### src/rtl/ram_copy_engine.sv
// Block copy / block fill initiator for a 32x8 single-port RAM with combinational read.
// Optional running checksum of written words enabled by defining RAM_COPY_CHECKSUM_EN.
`timescale 1ns/1ps

module ram_copy_engine #(
    parameter int AW = 5,
    parameter int DW = 8,
    parameter int LW = 6
) (
    input  logic          clk_i,
    input  logic          rst_i,
    input  logic          start_i,
    input  logic          mode_i,
    input  logic [AW-1:0] src_i,
    input  logic [AW-1:0] dst_i,
    input  logic [LW-1:0] len_i,
    input  logic [DW-1:0] fill_i,
    output logic          busy_o,
    output logic          done_o,
    output logic          err_o,
    output logic          ram_wen_o,
    output logic [AW-1:0] ram_addr_o,
    output logic [DW-1:0] ram_din_o,
    input  logic [DW-1:0] ram_dout_i
`ifdef RAM_COPY_CHECKSUM_EN
    ,
    output logic [DW-1:0] sum_o
`endif
);

    localparam logic [LW-1:0] DEPTH = LW'(2 ** AW);

    typedef enum logic [2:0] {
        S_IDLE,
        S_RD,
        S_WR,
        S_FILL,
        S_DONE,
        S_ERR
    } state_t;

    state_t        r_state;
    logic [AW-1:0] r_src;
    logic [AW-1:0] r_dst;
    logic [LW-1:0] r_rem;
    logic [DW-1:0] r_hold;
    logic [AW-1:0] r_addr;
    logic          r_wen;
    logic          r_busy;
    logic          r_done;
    logic          r_err;

    // RAM-side outputs are registered: each transition loads the values the next state presents.
    // r_hold doubles as the write-data register (read word in copy, fill value in fill).
    always_ff @(posedge clk_i) begin
        if (rst_i) begin
            r_state <= S_IDLE;
            r_src   <= '0;
            r_dst   <= '0;
            r_rem   <= '0;
            r_hold  <= '0;
            r_addr  <= '0;
            r_wen   <= 1'b0;
            r_busy  <= 1'b0;
            r_done  <= 1'b0;
            r_err   <= 1'b0;
        end else begin
            case (r_state)
                S_IDLE: begin
                    r_done <= 1'b0;
                    r_err  <= 1'b0;
                    r_wen  <= 1'b0;
                    r_addr <= '0;
                    r_hold <= '0;
                    if (start_i) begin
                        r_src  <= src_i;
                        r_dst  <= dst_i;
                        r_rem  <= len_i;
                        r_busy <= 1'b1;
                        if (len_i > DEPTH) begin
                            r_state <= S_ERR;
                            r_err   <= 1'b1;
                        end else if (len_i == '0) begin
                            r_state <= S_DONE;
                            r_done  <= 1'b1;
                        end else if (!mode_i) begin
                            r_state <= S_RD;
                            r_addr  <= src_i;
                        end else begin
                            r_state <= S_FILL;
                            r_addr  <= dst_i;
                            r_hold  <= fill_i;
                            r_wen   <= 1'b1;
                        end
                    end
                end
                S_RD: begin
                    r_hold  <= ram_dout_i;
                    r_src   <= r_src + 1'b1;
                    r_addr  <= r_dst;
                    r_wen   <= 1'b1;
                    r_state <= S_WR;
                end
                S_WR, S_FILL: begin
                    r_dst <= r_dst + 1'b1;
                    r_rem <= r_rem - 1'b1;
                    if (r_rem == LW'(1)) begin
                        r_state <= S_DONE;
                        r_done  <= 1'b1;
                        r_wen   <= 1'b0;
                        r_addr  <= '0;
                        r_hold  <= '0;
                    end else if (r_state == S_WR) begin
                        r_state <= S_RD;
                        r_wen   <= 1'b0;
                        r_addr  <= r_src;
                    end else begin
                        r_addr <= r_dst + 1'b1;
                    end
                end
                S_DONE, S_ERR: begin
                    r_state <= S_IDLE;
                    r_done  <= 1'b0;
                    r_err   <= 1'b0;
                    r_busy  <= 1'b0;
                    r_wen   <= 1'b0;
                    r_addr  <= '0;
                    r_hold  <= '0;
                end
                default: begin
                    r_state <= S_IDLE;
                    r_done  <= 1'b0;
                    r_err   <= 1'b0;
                    r_busy  <= 1'b0;
                    r_wen   <= 1'b0;
                    r_addr  <= '0;
                    r_hold  <= '0;
                end
            endcase
        end
    end

    assign busy_o     = r_busy;
    assign done_o     = r_done;
    assign err_o      = r_err;
    assign ram_wen_o  = r_wen;
    assign ram_addr_o = r_addr;
    assign ram_din_o  = r_hold;

`ifdef RAM_COPY_CHECKSUM_EN
    logic [DW-1:0] r_sum;

    // Any start seen in IDLE clears the sum, including rejected ones.
    always_ff @(posedge clk_i) begin
        if (rst_i) begin
            r_sum <= '0;
        end else if (r_state == S_IDLE && start_i) begin
            r_sum <= '0;
        end else if (r_wen) begin
            r_sum <= r_sum + r_hold;
        end
    end

    assign sum_o = r_sum;
`endif

endmodule

### config.mk
export PLATFORM = ihp-sg13g2
export DESIGN_NAME = ram_copy_engine
export DESIGN_NICKNAME = d
export VERILOG_FILES = /design/src/rtl/ram_copy_engine.sv
export SDC_FILE = /design/constraint.sdc
export NUM_CORES = 1
export LEC_CHECK = 0
export BUFFER_PORTS_ARGS = -buffer_cell sg13g2_buf_4
export CELL_PAD_IN_SITES_DETAIL_PLACEMENT = 1
export CELL_PAD_IN_SITES_GLOBAL_PLACEMENT = 1
export CORE_MARGIN = 20
export CORE_UTILIZATION = 42
export DETAILED_ROUTE_END_ITERATION = 6
export PLACE_DENSITY = 0.78
export SLEW_MARGIN = 40
export SYNTH_ARGS = -nofsm -noshare
export SYNTH_HDL_FRONTEND = slang
export SYNTH_SLANG_ARGS = --single-unit
### constraint.sdc
create_clock -name clk_i -period 1.3 [get_ports clk_i]
set_clock_uncertainty 0.05 [all_clocks]
set_input_delay 0.065 -clock clk_i [delete_from_list [all_inputs] [get_ports clk_i]]
set_output_delay 0.065 -clock clk_i [all_outputs]
set_load 0.005 [all_outputs]
# --- Word-level counts from Yosys, hierarchy flattened ---
# Cells that the tools add are included.
op_classes:
  n_lt_le_gt_ge: 1
  n_mux: 43
  reduce_logical: 11
  eq_ne: 7
  add_sub_neg: 3
  n_bitwise: 2
ops:
  columns: ["operator", "count"]
  rows:
  - ["5-bit 2-to-1 mux", 8]
  - ["8-bit 2-to-1 mux", 5]
  - ["8-bit case mux with 3 select lines", 1]
  - ["5-bit case mux with 2 select lines", 2]
  - ["3-bit 2-to-1 mux", 5]
  - ["5-bit case mux with 3 select lines", 1]
  - ["1-bit 2-to-1 mux", 13]
  - ["6-bit case mux with 2 select lines", 1]
  - ["5-bit by 1-bit adder with 5-bit output, second input constant", 2]
  - ["2-bit AND reduction", 5]
  - ["3-bit case mux with 3 select lines", 1]
  - ["3-bit by 2-bit equality test with 1-bit output, second input constant", 2]
  - ["6-bit by 1-bit equality test with 1-bit output, second input constant", 1]
  - ["6-bit > comparator, second input constant", 1]
  - ["6-bit zero test", 1]
  - ["6-bit 2-to-1 mux", 1]
  - ["1-bit case mux with 3 select lines", 2]
  - ["6-bit by 1-bit subtractor with 6-bit output, second input constant", 1]
  - ["2-bit != test, second input constant", 2]
  - ["1-bit case mux with 2 select lines", 2]
  - ["2-bit nonzero test", 2]
  - ["3-bit by 1-bit equality test with 1-bit output, second input constant", 1]
  - ["3-bit zero test", 1]
  - ["3-bit != test, second input constant", 1]
  - ["other kinds (4)", 5]
word_totals:
  register_bits: 36
  out_inout_bits: 17

# --- Longest topological paths before layout ---
# Gate-level depths: netlist (run 1).
logic_depth:
  depth_word: 5
  ltp_mapped: 7
  mapped_depth_nobuf: 5

# --- Worst setup path after synthesis (run 1) ---
# OpenSTA, ideal clock, no wires.
synth_path:
  kind: "reg-to-reg"
  from: "reg r_rem[1]"
  to: "reg r_hold[7] (netlist: ram_din_o[7])"
  setup_slack_ns: 0.206
  stages_incl_launch_ff: 7
  arrival_ns: 0.920
  t_required_ns: 1.126
  setup_ns: 0.124
  path_cell_list: "dfrbpq_1 -> nor4_1 -> a21o_1 -> buf_2 -> buf_2 -> o21ai_1 -> a21oi_1"
synth_via:
  elab_chain_len: 2
synth_rtl:
  columns: ["item", "line_no", "text"]
  rows:
  - ["start: declaration", "45", "logic [LW-1:0] r_rem;"]
  - ["start signal: assignment", "78", "r_rem <= len_i;"]
  - ["start signal: assignment", "106", "r_rem <= r_rem - 1'b1;"]
  - ["6-bit by 1-bit equality test with 1-bit output", "107", "if (r_rem == LW'(1)) begin"]
  - ["2-bit != test (no line)", null, null]
  - ["end signal: assignment", "92", "r_hold <= fill_i;"]
  - ["end signal: assignment", "98", "r_hold <= ram_dout_i;"]
  - ["end: declaration", "46", "logic [DW-1:0] r_hold;"]
# Every way passes these cells.
# A chain may end at the register's enable or synchronous reset.

# --- Worst setup path in the final report (run 1) ---
layout_path:
  from: "in start_i"
  to: "reg r_done (netlist: done_o)"
layout_via:
  elab_chain_len: 2
layout_rtl:
  columns: ["item", "line_no", "text"]
  rows:
  - ["start: declaration", "12", "input logic start_i,"]
  - ["1-bit 2-to-1 mux", "75", "if (start_i) begin"]
  - ["1-bit case mux with 3 select lines", "68", "case (r_state)"]
  - ["end signal: assignment", "65", "r_done <= 1'b0;"]
  - ["end signal: assignment", "70", "r_done <= 1'b0;"]
  - ["end signal: assignment", "85", "r_done <= 1'b1;"]
  - ["end: declaration", "50", "logic r_done;"]
# Every way passes these cells.

==> out/results.ini, run 1 <==
[outcome]
outcome = finished clean

[placed_design]
port-buffer-count = 52
placedCellCount = 346
gp_congestion = 0.493
hpwl_um = 7420
pre_cts_ws_ns = 0.0402

[floorplanning]
fp.dieArea_mm2 = 0.0182
initial_core_util_pct = 44.1
row_count = 24
core_mm2 = 0.00858
io_pins = 53
die_h_um = 135
num_tap_cells = 0
fp.dieW_um = 135

[power]
powerDensity_mw_per_mm2 = 594
p_switching_uw = 782
pwr-share-seq_pct = 58.4
comb_power_share_pct = 24.4
vdd_drop_max_v = 0.00463
p_clk_share_pct = 17.2
swShare_pct = 25.0
power_leakage_uw = 0.202
p_int_uw = 2350

[critical_path]
cp.required_ns = 1.35
cp_max_fo = 6
crit_slowest_cell = dlygate4sd3_1
start_kind = primary input
slowest_delay_ns = 0.35
path_class = in -> reg
crit_family = buffers and inverters
cp_cell_sequence = dlygate4sd3_1 -> buf_4 -> inv_1 -> nor4_2 -> buf_1 -> buf_1 -> a221oi_1 -> nor3_1
cp_common_cell = buf_1
crit_path_end_kind = register
cp.buffers_inverters = 5
crit_arrival_ns = 1.27

[routing]
first_iter_violations = 93
routed-wl-metal3_um = 3890
drt-metal2-wl_um = 5590
wl_um = 9610
drc_errors = 0
wl_per_cell_um = 25.6
ant_nets = 0
num_vias = 2131
drt_pass1_iterations = 4
wl_metal4_um = 130
viasPerCell = 5.68

[clock_network]
cts_tree = built
cts_buffer_depth = 2
clock_latency_ns = 0.23
cts_root_buf = buf_4
htree_num_levels = 3
path_clk_slew_ns = 0.04
cts.sinks = 36
cts_inserted_buffers = 9

[sta]
relSlewSlack_pct = 91.4
finalCriticalPeriod_ns = 1.23
drv_fanout = 0
slew_viol_final = 0
timing.fmax_ghz = 0.815
fin_crit_sh_pct = 94.4
finalSetupViolCount = 0
tightest_slew_ns = 0.216
layout_setup_ws_ns = 0.0727
rsz0062_at_grt = no
finalHoldViolations = 0
tns_ns = 0
hold_slack_ns = 0.00702

[yosys]
synth_top_area_cell = dfrbpq_1
syn_inst = 250
muxShareOfSynthArea_pct = 1.92
yosysUniqueCellTypes = 31
synth_flop_cell = dfrbpq_1
synth-seq-cells = 36
yosysMostFrequentCell = a21oi_1
synth_area_leaders = dfrbpq_1, a21oi_1, o21ai_1, a22oi_1, nor2_1
yosysWarnings = 1
synth_commonest_cells = a21oi_1, dfrbpq_1, o21ai_1
syn_area_per_cell_um2 = 15.1
synth_comb_area_leader = compound AO/OA/AOI/OAI gates
synthSimpleGateAreaFrac_pct = 19.0
synthXorXnorAreaFrac_pct = 1.54
synth-compound-area-share_pct = 25.0
ys_seq_area_share_pct = 46.6
synthesis.area_mm2 = 0.00378
yosysTopAreaCellShare_pct = 46.6

[hold_path]
hp-class = in -> reg

[grt]
grt_util_metal2_pct = 20.8
grt_first_pass_wirelength_um = 15000
grt_remaining_overflow = 0
use_metal3_pct = 10.8
grt_usage_pct = 7.58
grt_max_degree = 9
grt_pass1_vias = 2245
antenna_found_initial = 0
grt_most_used_layer = Metal2
grtUsagemetal4_pct = 0

[layout]
multiInputGateArea_mm2 = 0.00183
n_fill_cell = 596
drive_gt1_share_pct = 19.7
synthToLayoutAreaGrowth_pct = 39.4
final_cells = 375
register_area_mm2 = 0.00176
nets = 409
postLayoutCoreUtil_pct = 61.5
antenna-diode-count = 0

[run]
cap_violations = 0

## metal layers
metal,vias to the layer above,part of all wire [%]
Metal5,-,0
Metal3,31,40
Metal4,0,1.4
Metal2,964,58
Metal1,1136,-
## kinds of logic after synthesis
logic type                after synthesis
xor gates and xnor gates                4
buffers and inverters                  27
DFF                                    36
AOI/OAI and AO/OA                      96
and+or+nand+nor                        82
other                                   1
muxes                                   4
## cell type report
class	count	area share, %
Inverter	9	1.03
Sequential cell	36	33.4
Timing Repair Buffer	95	23.0
Multi-Input combinational cell	186	34.7
Tie cell	36	4.96
Clock buffer	9	2.48
Clock inverter	4	0.413
## placed cells by master, fill, tap and decap left out, types with 2 or more instances in the layout
cell and instances:
dfrbpq_1 36, nand2b_1 3, a21oi_1 41, buf_4 63
inv_1 12, nand3_1 4, buf_1 24, nand4_1 2
a221oi_1 7, nor2_1 22, buf_2 3, nor4_2 2
xor2_1 2, nor2b_1 7, nor3_1 6, or2_1 2
a22oi_1 17, or3_1 2, dlygate4sd3_1 14, nand2_1 21
xnor2_1 2, and3_1 4, mux2_1 4, tiehi 36
o21ai_1 28
## registers in the layout, indices dropped and copies added (netlist names), 3 cells and up
name,cells
r_dst,5
r_rem,6
r_src,5
r_state,3
ram_addr_o,5
ram_din_o,8
## path summary, 6_finish.rpt
kind / from / end / slack [ns] / depth (start not counted)
worst max-delay path: start_i / done_o / 0.07 / 8
worst min-delay path: len_i[3] / r_rem[3] / 0.007 / 3
worst max register to register: r_state[1] / ram_din_o[7] / 0.12 / 5
worst min register to register: busy_o / busy_o / 0.25 / 2
## timing repair
| action | 4_1_cts | 5_1_grt |
|---|---|---|
| hold endpoints to repair | 15 | 0 |
| setup endpoints to repair | 0 | 16 |
| hold buffers | 14 | 0 |
| gates resized for setup | 0 | 6 |
| setup buffers | 0 | 2 |
## power groups by stage
stage          clock network [uW]  logic (uW)  registers [uW]
2_1_floorplan                   0         431            1800
4_1_cts                       558         740            1820
3_3_place_gp                    0         695            1840
5_1_grt                       605         847            1840
3_5_place_dp                    0         709            1840
6_report                      539         763            1830
## stage by stage
stage	cell area, um^2	power (uW)
after floorplan	4040	2240
after global placement	4840	2530
after detailed placement	4840	2550
after CTS	5220	3120
after global routing	5270	3290
final	5270	3130
## tightest hold or removal path: cells and delay by family
kind / cells / cell delay, ns
AOI/OAI and AO/OA: 2 / 0.12
buffers and inverters: 1 / 0.06
Power figures use the tool's default switching activity.
==> run 2: changes to the inputs <==
Settings changed: CORE_UTILIZATION 42 to 38, PLACE_DENSITY 0.78 to 0.74.
Clock period 1.3 ns to 1.1 ns, I/O delays scaled along.
==> out/results.ini, run 2 (synthesis gave the netlist of run 1 again) <==
[layout]
drive_gt1_share_pct = 28.1  ; +8.4 points
final_cells = 420  ; +12%
antenna-diode-count = 0  ; unchanged
largest_reg_flops = 8  ; unchanged
nets = 454  ; +11%
n_fill_cell = 646  ; +8.4%
final_common_cell = buf_4
postLayoutCoreUtil_pct = 63.2  ; +1.8 points
mostFrequentLayoutCells = buf_4, buf_1, tiehi, a21oi_1, dfrbpq_1
synthToLayoutAreaGrowth_pct = 57.0

[critical_path]
cp.required_ns = 1.15  ; -0.20 ns
crit_path_end_kind = register
crit_slowest_cell = nor4_2
slowest_delay_ns = 0.24  ; -0.11 ns
path_class = reg -> reg
start_kind = register
cp_max_fo = 5  ; -1
crit_arrival_ns = 1.21  ; -0.06 ns
cp_cell_sequence = nor4_2 -> buf_2 -> and3_2 -> a22oi_1 -> a21oi_1
crit_family = simple AND/OR/NAND/NOR gates
cp.buffers_inverters = 1  ; -4

[grt]
grt_first_pass_wirelength_um = 17500  ; +17%
grt_usage_pct = 8.20  ; +0.62 points
antenna_found_initial = 0  ; unchanged
grt_pass1_vias = 2481  ; +11%
grt_max_degree = 9  ; unchanged
grt_remaining_overflow = 0  ; unchanged

[clock_network]
cts.sinks = 36  ; unchanged
cts_inserted_buffers = 9  ; unchanged
cts_tree = built
cts_root_buf = buf_4
cts_buffer_depth = 2  ; unchanged
clock_latency_ns = 0.23  ; about the same
path_clk_slew_ns = 0.05  ; about the same
htree_num_levels = 3  ; unchanged

[placed_design]
hpwl_um = 7950  ; +7.1%
port-buffer-count = 52  ; unchanged
placedCellCount = 372  ; +7.5%
gp_congestion = 0.480  ; -2.6%

[sta]
hold_slack_ns = 0.0150  ; +0.00800 ns
timing.fmax_ghz = 0.864
tightest_slew_ns = 0.223  ; +0.00731 ns
drv_fanout = 0  ; unchanged
finalHoldViolations = 0  ; unchanged
finalSetupViolCount = 15  ; +15
relSlewSlack_pct = 91.1  ; -0.29 points
slew_viol_final = 0  ; unchanged
layout_setup_ws_ns = -0.0580  ; -0.131 ns
rsz0062_at_grt = yes
finalCriticalPeriod_ns = 1.16
fin_crit_sh_pct = 105

[routing]
ant_nets = 0  ; unchanged
num_vias = 2480  ; +16%
viasPerCell = 5.90  ; +3.9%
wl_um = 11900  ; +23%
drc_errors = 0  ; unchanged
wl_per_cell_um = 28.3  ; +10%
drt_pass1_iterations = 4  ; unchanged
first_iter_violations = 175  ; +88%

[floorplanning]
die_h_um = 140  ; +3.6%
io_pins = 53  ; unchanged
initial_core_util_pct = 40.3  ; -3.8 points
fp.dieArea_mm2 = 0.0195  ; +7.4%
num_tap_cells = 0  ; unchanged
row_count = 25  ; +4.2%
core_mm2 = 0.00939  ; +9.5%
fp.dieW_um = 140  ; +3.6%

[run]
cap_violations = 0  ; unchanged

[hold_path]
hp-class = in -> reg

[power]
vdd_drop_max_v = 0.00781  ; +69%
power_leakage_uw = 0.212  ; +4.9%
powerDensity_mw_per_mm2 = 676  ; +14%

[outcome]
outcome = finished, violations left
failed_checks = setup timing

[run 2: cell count changes in the layout (fill, tap and decap cells not counted), sizes merged]
cell / before / now
dlygate4sd3: 14 / 23
buf: 90 / 126
[run 2: path summary, 6_finish.rpt]
check,startpoint,endpoint,slack [ns],cells after the start
setup / recovery,r_state[2],ram_addr_o[3],-0.06,5
hold / removal,src_i[3],r_src[3],0.02,3
setup reg to reg,r_state[2],ram_addr_o[3],-0.06,5
hold reg to reg,busy_o,busy_o,0.25,2
[run 2: cell type report]
cell class | instances | area (um^2) | area share (%)
clock inverters | 4 | 21.8 | 0.367
repair buffers | 140 | 1790 | 30.1
clock buffers | 9 | 131 | 2.20
flip-flops and latches | 36 | 1770 | 29.9
inverters | 9 | 54.4 | 0.917
tie cells | 36 | 261 | 4.40
multi-input cells | 186 | 1910 | 32.1
[run 2: what timing repair did]
action / CTS / global route
pin swaps: 2 / 36
hold buffers: 22 / 1
setup buffers: 2 / 11
endpoints found under the hold margin: 17 / 1
resized for setup: 9 / 39
setup endpoints to repair: 19 / 32
[run 2: metrics by stage]
| stage | power, uW | instance area (um^2) | setup slack [ns] | TNS [ns] |
|---|---|---|---|---|
| floorplan | 2640 | 4040 | 0.00639 | 0 |
| global placement | 3100 | 5100 | -0.0493 | -0.390 |
| detailed placement | 3130 | 5100 | -0.0756 | -0.757 |
| CTS | 3870 | 5660 | 0.00119 | 0 |
| global route | 4190 | 5940 | -0.109 | -1.26 |
| finish | 4010 | 5940 | -0.0580 | -0.350 |
[run 2: worst register-to-register path, delay by kind of cell, from the launching register on]
kind | cells | stage delay (ns)
AOI/OAI and AO/OA | 2 | 0.17
and+or+nand+nor | 2 | 0.45
DFF | 1 | 0.21
buffers and inverters | 1 | 0.16
[run 2: metal layers]
layer	global-route usage (%)	wire length [um]	vias to the layer above
Metal1	-	-	1231
Metal2	23.7	7180	1196
Metal3	10.6	4380	49
Metal4	0.240	302	4
Metal5	0	8	-
[run 2: report_power, final]
part | switching [uW] | internal (uW)
registers | 107 | 2040
logic | 599 | 604
clock network | 350 | 311
total | 1060 | 2960
